$ cat src/rtl/regfile_arbiter_pkg.sv
// Shared constants and FSM encoding for the two-master register-file arbiter.
package regfile_arbiter_pkg;

    localparam int DEF_DATA_W = 4;
    localparam int DEF_ADDR_W = 4;
    localparam int DEPTH      = 16;

    localparam logic OP_RD = 1'b0;
    localparam logic OP_WR = 1'b1;

    typedef enum logic {
        CLEAR = 1'b0,
        SERVE = 1'b1
    } state_t;

endpackage

$ cat src/rtl/regfile_1r1w.sv
// Register-file storage: one synchronous write port, one registered read port, no reset.
module regfile_1r1w #(
    parameter int DATA_W = 4,
    parameter int ADDR_W = 4
) (
    input  logic              clk,
    input  logic              we,
    input  logic [ADDR_W-1:0] waddr,
    input  logic [DATA_W-1:0] wdata,
    input  logic              re,
    input  logic [ADDR_W-1:0] raddr,
    output logic [DATA_W-1:0] rdata
);

    logic [DATA_W-1:0] mem [2**ADDR_W];

    always_ff @(posedge clk) begin
        if (we) begin
            mem[waddr] <= wdata;
        end
        if (re) begin
            rdata <= mem[raddr];
        end
    end

endmodule

$ cat src/rtl/regfile_arbiter.sv
// Round-robin arbiter sharing one register file between two masters, with a zeroing sweep
// after reset or clr. Define REGFILE_ARBITER_FIXED_PRIO_EN to make requester 0 always win ties.
module regfile_arbiter
    import regfile_arbiter_pkg::*;
#(
    parameter int DATA_W = DEF_DATA_W,
    parameter int ADDR_W = DEF_ADDR_W
) (
    input  logic              clk,
    input  logic              rst,
    input  logic              clr,
    input  logic [1:0]        req,
    input  logic [1:0]        op,
    input  logic [ADDR_W-1:0] addr0,
    input  logic [ADDR_W-1:0] addr1,
    input  logic [DATA_W-1:0] wdata0,
    input  logic [DATA_W-1:0] wdata1,
    output logic [1:0]        gnt,
    output logic              rvalid,
    output logic              rid,
    output logic [DATA_W-1:0] rdata,
    output logic              busy
);

    state_t            state_reg, state_next;
    logic [ADDR_W-1:0] clr_ptr_reg, clr_ptr_next;
    logic              last_gnt_reg, last_gnt_next;
    logic              rvalid_reg;
    logic              rid_reg;

    logic              sel;
    logic              we;
    logic              re;
    logic [ADDR_W-1:0] waddr;
    logic [ADDR_W-1:0] raddr;
    logic [DATA_W-1:0] wdata;
    logic [DATA_W-1:0] mem_rdata;

    always_comb begin
        state_next    = state_reg;
        clr_ptr_next  = clr_ptr_reg;
        last_gnt_next = last_gnt_reg;
        gnt           = 2'b00;
        sel           = 1'b0;
        we            = 1'b0;
        re            = 1'b0;
        waddr         = clr_ptr_reg;
        wdata         = '0;
        raddr         = addr0;
        case (state_reg)
            CLEAR: begin
                we = 1'b1;
                if (clr) begin
                    clr_ptr_next = '0;
                end else begin
                    clr_ptr_next = clr_ptr_reg + 1'b1;
                    if (&clr_ptr_reg) begin
                        state_next = SERVE;
                    end
                end
            end
            SERVE: begin
                if (clr) begin
                    state_next   = CLEAR;
                    clr_ptr_next = '0;
                end else if (|req) begin
                    case (req)
                        2'b01:   sel = 1'b0;
                        2'b10:   sel = 1'b1;
`ifdef REGFILE_ARBITER_FIXED_PRIO_EN
                        default: sel = 1'b0;
`else
                        default: sel = ~last_gnt_reg;
`endif
                    endcase
                    gnt           = sel ? 2'b10 : 2'b01;
                    last_gnt_next = sel;
                    // Only one op per cycle, so the granted master owns whichever port it needs.
                    if (op[sel] == OP_WR) begin
                        we    = 1'b1;
                        waddr = sel ? addr1 : addr0;
                        wdata = sel ? wdata1 : wdata0;
                    end else begin
                        re    = 1'b1;
                        raddr = sel ? addr1 : addr0;
                    end
                end
            end
            default: state_next = CLEAR;
        endcase
    end

    always_ff @(posedge clk or posedge rst) begin
        if (rst) begin
            state_reg    <= CLEAR;
            clr_ptr_reg  <= '0;
            last_gnt_reg <= 1'b1;
            rvalid_reg   <= 1'b0;
            rid_reg      <= 1'b0;
        end else begin
            state_reg    <= state_next;
            clr_ptr_reg  <= clr_ptr_next;
            last_gnt_reg <= last_gnt_next;
            rvalid_reg   <= re;
            if (re) begin
                rid_reg <= sel;
            end
        end
    end

    regfile_1r1w #(
        .DATA_W(DATA_W),
        .ADDR_W(ADDR_W)
    ) u_regfile (
        .clk  (clk),
        .we   (we),
        .waddr(waddr),
        .wdata(wdata),
        .re   (re),
        .raddr(raddr),
        .rdata(mem_rdata)
    );

    // The storage read register has no reset, so the response is qualified by rvalid.
    assign rdata  = rvalid_reg ? mem_rdata : '0;
    assign rvalid = rvalid_reg;
    assign rid    = rid_reg;
    assign busy   = (state_reg == CLEAR);

endmodule
$ cat config.mk
export PLATFORM = asap7
export DESIGN_NAME = regfile_arbiter
export DESIGN_NICKNAME = d
export VERILOG_FILES = /design/src/rtl/regfile_arbiter_pkg.sv /design/src/rtl/regfile_1r1w.sv /design/src/rtl/regfile_arbiter.sv
export SDC_FILE = /design/constraint.sdc
export NUM_CORES = 1
export LEC_CHECK = 0
export BUFFER_PORTS_ARGS = -buffer_cell BUFx3_ASAP7_75t_R
export CORE_ASPECT_RATIO = 1.2
export CORE_MARGIN = 1
export CORE_UTILIZATION = 61
export CORNER = BC
export CTS_CLUSTER_SIZE = 10
export DETAILED_ROUTE_END_ITERATION = 12
export MAX_ROUTING_LAYER = M5
export PLACE_DENSITY = 0.88
export RECOVER_POWER = 100
export SLEW_MARGIN = 25
export SYNTH_ARGS = -nofsm -noshare
export SYNTH_HDL_FRONTEND = slang
export SYNTH_SLANG_ARGS = --single-unit
$ cat constraint.sdc
# times in ps, capacitances in fF
create_clock -name clk -period 610 [get_ports clk]
set_input_delay 30.5 -clock clk [delete_from_list [all_inputs] [get_ports clk]]
set_output_delay 30.5 -clock clk [all_outputs]
set_load 5 [all_outputs]
Word-level counts from Yosys, hierarchy flattened
Memories as Yosys holds them, arrays and structs flattened. A register that Yosys moved wholly into a read port is not among the register bits. Cells that the tools add are included. W data, S select, Z words.

Add/sub/neg operators: 1. Magnitude comparators: 1. Eq/ne operators: 3. Multiplexer cells: 45. Bitwise gates (word level): 3. Reductions and logical operators: 3.

Operator list (count): $mux W4 (17); $mux W1 (20); $mux W2 (4); $pmux W4 S2 (1); $pmux W1 S2 (3); $add A4 B1 Y4 const B (1); $reduce_and A4 Y1 (1); $not A1 Y1 (3); $reduce_and A3 Y1 (1); $eq A2 B1 Y1 const B (1); $eq A2 B2 Y1 const B (1); $lt A1 B2 Y1 const B (1); $ne A2 B2 Y1 const B (1); $reduce_or A2 Y1 (1).

Bits in registers: 8. RAM bits: 64. Memories kept: 1.

Memories: u_regfile.mem (depth 16, bits a word 4, read ports 1, clocked after Yosys merged registers in 1, write ports 1, RTL line regfile_1r1w.sv:15) `logic [DATA_W-1:0] mem [2**ADDR_W];`.

Longest topological paths before layout
Word-level depth: 13. Depth in mapped cells: 10. Gate-level depth less buffers: 8.

Hierarchy
Synthesis repeated with hierarchy kept, for this count alone.

Cell total of the unflattened synthesis: 459. Area total of the unflattened synthesis: 58.174 µm².

By module, submodules not included: regfile_1r1w (times used 1, cells each 361, area an instance 46.394 µm², sequential area each 19.829 µm²); regfile_arbiter (times used 1, cells each 98, area an instance 11.781 µm², sequential area each 3.033 µm²).

Least setup slack after synthesis
No wires, ideal clock.

Path kind: flip-flop to flip-flop. Start: register state_reg. End: register u_regfile.rdata[3] (read register of u_regfile.mem). Setup time: 14.5 ps. Arrival time: 251.7 ps. Required time: 595.5 ps. Setup slack: 343.8 ps. Cell stages (with the launch flop): 10. Path buffers: 2. Cells stage by stage: DFFASRHQNx1 BUFx6f OR2x6 AO211x2 OA21x2 OR4x1 BUFx6f OA31x2 OA211x2 AOI211x1.

Word-level cells in the longest chain between the ends: 1. Elaborated cells between the ends (all ways): 2. Those cells by class: 2 x mux.

Ends and longest elaborated chain: start, declared (RTL line regfile_arbiter.sv:25) `state_t state_reg, state_next;`; start signal, assigned (RTL line regfile_arbiter.sv:101) `state_reg <= state_next;`; $mux W4 / $mux W1 (equally long branches) (RTL line regfile_arbiter.sv:50) `case (state_reg)`; end, declared (RTL line regfile_1r1w.sv:12) `output logic [DATA_W-1:0] rdata`.

Several ways; a longest one is shown, not always the timed one. A chain may end at the register's enable or synchronous reset.

Worst setup path in the final report
Same ends and word-level chain as after synthesis.

==> impl_summary.txt <==
----------------------------------------------------
[Yosys]
  Fraction of the mapped netlist area in adder cells ... 0.4125%
  Cell accounting for the most synthesized area ... DFFHQNx1_ASAP7_75t_R
  Synthesized instance count ... 481
  Number of distinct library cell variants in the gate-level netlist after synthesis ... 44
  Async SR Flop Fraction ... 10.53%
  Seq cells post-synth ... 76
  Total standard cell area after synthesis ... 63.63 um2
  Post-synthesis share of cell area spent on and, or, nand and nor gates ... 25.76%
  Warning count from the yosys run ... 1
  Average footprint of a synthesized cell ... 0.1323 um2
  Dominant register cell in the synthesized netlist ... DFFHQNx1_ASAP7_75t_R
  Combinational family with the most area after synthesis ... compound AO/OA/AOI/OAI gates
  Proportion of netlist area held by the largest area contributor ... 31.16%
  Synthesized-area fraction occupied by xor and xnor cells ... 0.5041%
  Complex-gate fraction of the synthesized area ... 30.96%
  Top post-synthesis cells by area ... DFFHQNx1_ASAP7_75t_R 31%, AOI21x1_ASAP7_75t_R 12%, AND3x1_ASAP7_75t_R 12%, DFFASRHQNx1_ASAP7_75t_R 4.8%, AO21x1_ASAP7_75t_R 4.4%
  Sequential fraction of the synthesis area ... 35.93%

[Status]
  Run status ... finished, final reports clean

[Critical path]
  Type of origin of the critical path ... flop
  Endpoint arrival time on the critical path ... 427 ps
  Slowest library cell on the worst path ... NAND2x1_ASAP7_75t_R
  Biggest fanout along the worst timing path ... 31
  Reg-to-reg startpoint ... state_reg$_DFF_PP0_
  Launch point of the critical path ... state_reg$_DFF_PP0_
  Nature of the critical path endpoint ... flop
  CP Class ... flop to flop
  Required time at the worst-slack endpoint ... 648 ps
  Ordered list of cells on the worst path ... OR2x4 -> AO211x2 -> INVx1 -> AO21x1 -> NAND2x1 -> OA211x2 -> AOI211x1 -> AOI211x1
  Most repeated library cell on the critical path ... AOI211x1_ASAP7_75t_R
  Slowest Stage Delay on Critical Path ... 84 ps

[Layout]
  Final #Nets ... 518
  Combined area of the multi-input logic cells ... 36.54 um2
  Flip-flop count of the largest register, all copies and words added ... 64
  Sequential cell area in the final layout ... 22.86 um2
  Count of filler cells inserted in the layout ... 508
  Fraction of final layout cells sized beyond drive strength 1 ... 24.40%
  Final non-filler cell total ... 582
  Layout overhead on the synthesized area ... 6.325%
  Antenna diodes ... 0

[Global routing]
  Number of global-route vias before repair ... 4,171
  Largest net degree at the start of global routing ... 32
  GR Layer Usage M4 ... 2.538%
  M2 track demand over resource ... 24.71%
  Wire length of the first global-routing pass ... 2.001 mm
  Aggregate global routing overflow ... 0
  Busiest layer in global routing ... M2
  GRT Total Usage ... 13.71%
  M3 capacity usage during global routing ... 21.48%

[Power and ir drop]
  Lkg Pwr ... 0.04083 uW
  Power density normalized to cell area ... 7563 mW/mm2
  Worst vdd ir ... 3008 uV

[Timing]
  Period Utilization, post-route ... 63.83%
  Final Critical Period ... 389.3 ps
  Hold Vio Cnt, Final ... 0
  Worst clock skew ... 3.607 ps
  Upper clock frequency limit ... 2568 MHz
  Setup repair after global routing missed its margin ... no
  Number of slew-limit violations in the final report ... 0
  Worst hold margin ... 5.826 ps
  Sum Neg Setup Slack ... 0 ps
  Worst Setup Slack, final ... 220.7 ps
  Relative slew slack ... 50.59%
  Worst Max-Slew Pin Slew ... 158.1 ps
  Total setup violations reported at the end of the flow ... 0

[Run]
  Count of maximum capacitance violations ... 0

[Route]
  Pre-Repair DR Iteration Count ... 4
  Final Routed Wirelength ... 1.241 mm
  Post-DR wirelength/cell ... 2.132 um
  Per-cell via count in the routed design ... 7.816
  Vias ... 4,549
  DRC errors left ... 0
  Post-route antenna net violation count ... 0
  Number of DRC markers after the initial detailed-route iteration ... 88

[Floorplanning]
  Chip height ... 13.19 um
  Boundary Pins ... 32
  Width of the die ... 11.32 um
  Core box area ... 102.8 um2
  Row count ... 41
  Initial standard-cell utilization of the core ... 61.88%
  DIE AREA ... 149.3 um2

[Clock network]
  PostCTS Resize Cnt ... 0
  CTS sink count ... 76
  Skew-Pair Late Insertion Delay ... 48 ps
  Clock slew at the register clock pins of the worst setup and hold paths ... 18 ps
  Maximum number of buffers from clock root to sink ... 2
  TritonCTS clock tree ... done
  Buffer cell driving the clock tree root ... BUFx4_ASAP7_75t_R
  Maximum level of the CTS H-tree ... 3
  Number of CTS-inserted buffers ... 9

[Placed design]
  Post-Place Worst Slack ... 304.4 ps
  Port Buffer Count ... 31
  Count of placed standard cells including taps ... 563
  Gp weighted congestion ... 0.6384
  Half-perimeter wire length after placement ... 916.3 um

[Worst hold path]
  Path category of the worst min-delay check ... primary input to asynchronous set/reset pin

----------------------------------------------------
==> logic make-up after synthesis <==
logic type | after synthesis
DFF | 76
and+or+nand+nor | 179
buffers and inverters | 58
adders and majority gates | 2
AOI/OAI and AO/OA | 163
other | 1
xor gates and xnor gates | 2
==> worst max-delay path, delay by kind of cell (launching register included) <==
kind	cells	cell delay, ps
buffers and inverters	1	25
and+or+nand+nor	2	116
DFF	1	66
AOI/OAI and AO/OA	5	164
==> final cells by class <==
| type | count | area share (%) |
|---|---|---|
| clock inverters | 3 | 0.3233 |
| multi-input cells | 346 | 54.01 |
| repair buffers | 34 | 4.138 |
| well taps | 82 | 3.534 |
| clock buffers | 13 | 2.392 |
| flip-flops and latches | 76 | 33.79 |
| tie cells | 8 | 0.5172 |
| inverters | 20 | 1.293 |
==> per-layer routing <==
metal,vias to the layer above,routed length [um]
M1,1762,-
M2,2487,459
M3,280,647
M4,20,118
M5,0,16
M6,0,0
M7,-,0
==> Yosys cell counts, types with 7 or more instances <==
| cell | n |
|---|---|
| AND3x1_ASAP7_75t_R | 84 |
| DFFHQNx1_ASAP7_75t_R | 68 |
| AOI21x1_ASAP7_75t_R | 67 |
| AO21x1_ASAP7_75t_R | 32 |
| NAND2x1_ASAP7_75t_R | 32 |
| BUFx2_ASAP7_75t_R | 29 |
| AND2x2_ASAP7_75t_R | 24 |
| INVx1_ASAP7_75t_R | 19 |
| OA21x2_ASAP7_75t_R | 17 |
| AOI211x1_ASAP7_75t_R | 12 |
| NOR2x1_ASAP7_75t_R | 9 |
| DFFASRHQNx1_ASAP7_75t_R | 8 |
| AND4x1_ASAP7_75t_R | 7 |
==> per-stage QoR <==
stage | total power, uW | utilization [%] | area, um2
after detailed placement | 383.5 | 64.12 | 65.93
after global placement | 380.9 | 64.12 | 65.93
after CTS | 511.7 | 66.12 | 67.99
after floorplan | 369.2 | - | 63.93
final | 511.7 | 65.80 | 67.65
after global routing | 523.7 | 65.80 | 67.65
==> cell usage in the layout (no fill, tap or decap), types with 2 or more instances in the layout <==
cell type,Yosys,final
DFFASRHQNx1_ASAP7_75t_R,8,8
AND3x1_ASAP7_75t_R,84,84
MAJx2_ASAP7_75t_R,2,2
AND4x1_ASAP7_75t_R,7,7
BUFx4_ASAP7_75t_R,0,9
AO221x1_ASAP7_75t_R,5,5
NAND2x1_ASAP7_75t_R,32,33
OA21x2_ASAP7_75t_R,17,17
AO32x1_ASAP7_75t_R,6,6
NOR2x1_ASAP7_75t_R,9,9
AO21x1_ASAP7_75t_R,32,33
AND3x2_ASAP7_75t_R,3,3
DFFHQNx1_ASAP7_75t_R,68,68
AOI22x1_ASAP7_75t_R,2,2
AND2x2_ASAP7_75t_R,24,24
BUFx3_ASAP7_75t_R,5,22
OA31x2_ASAP7_75t_R,6,6
BUFx2_ASAP7_75t_R,29,14
OR3x2_ASAP7_75t_R,3,3
AOI211x1_ASAP7_75t_R,12,12
AOI21x1_ASAP7_75t_R,67,67
OR4x1_ASAP7_75t_R,5,5
NOR3x1_ASAP7_75t_R,3,3
OR3x1_ASAP7_75t_R,3,3
TIEHIx1_ASAP7_75t_R,1,8
OA211x2_ASAP7_75t_R,6,6
OA33x2_ASAP7_75t_R,3,3
INVx1_ASAP7_75t_R,19,21
==> final timing paths <==
| kind | endpoint | slack (ps) | depth (start not counted) |
|---|---|---|---|
| max in group asynchronous | last_gnt_reg$_DFFE_PP1P_ | 571 | 3 |
| min in group clk | last_gnt_reg$_DFFE_PP1P_ | 7 | 3 |
| hold reg to reg | u_regfile.mem[5][0]$_DFFE_PP_ | 36 | 1 |
| setup reg to reg | u_regfile.rdata[3]$_DFFE_PP_ | 221 | 8 |
| hold / removal | clr_ptr_reg[0]$_DFFE_PP0P_ | 6 | 3 |
| setup / recovery | u_regfile.rdata[3]$_DFFE_PP_ | 221 | 8 |
==> repair_timing <==
item,in CTS,in global routing
endpoints found under the setup margin,0,0
hold buffers,3,0
setup buffers,0,0
endpoints found under the hold margin,9,0
==> power breakdown <==
part	internal (uW)	switching, uW	leakage (uW)
clock	67.5	66.6	0.00146
combinational	54.3	50.0	0.0292
sequential	243	30.5	0.0102
total	365	147	0.0408
(Power assumes the default switching activity.)
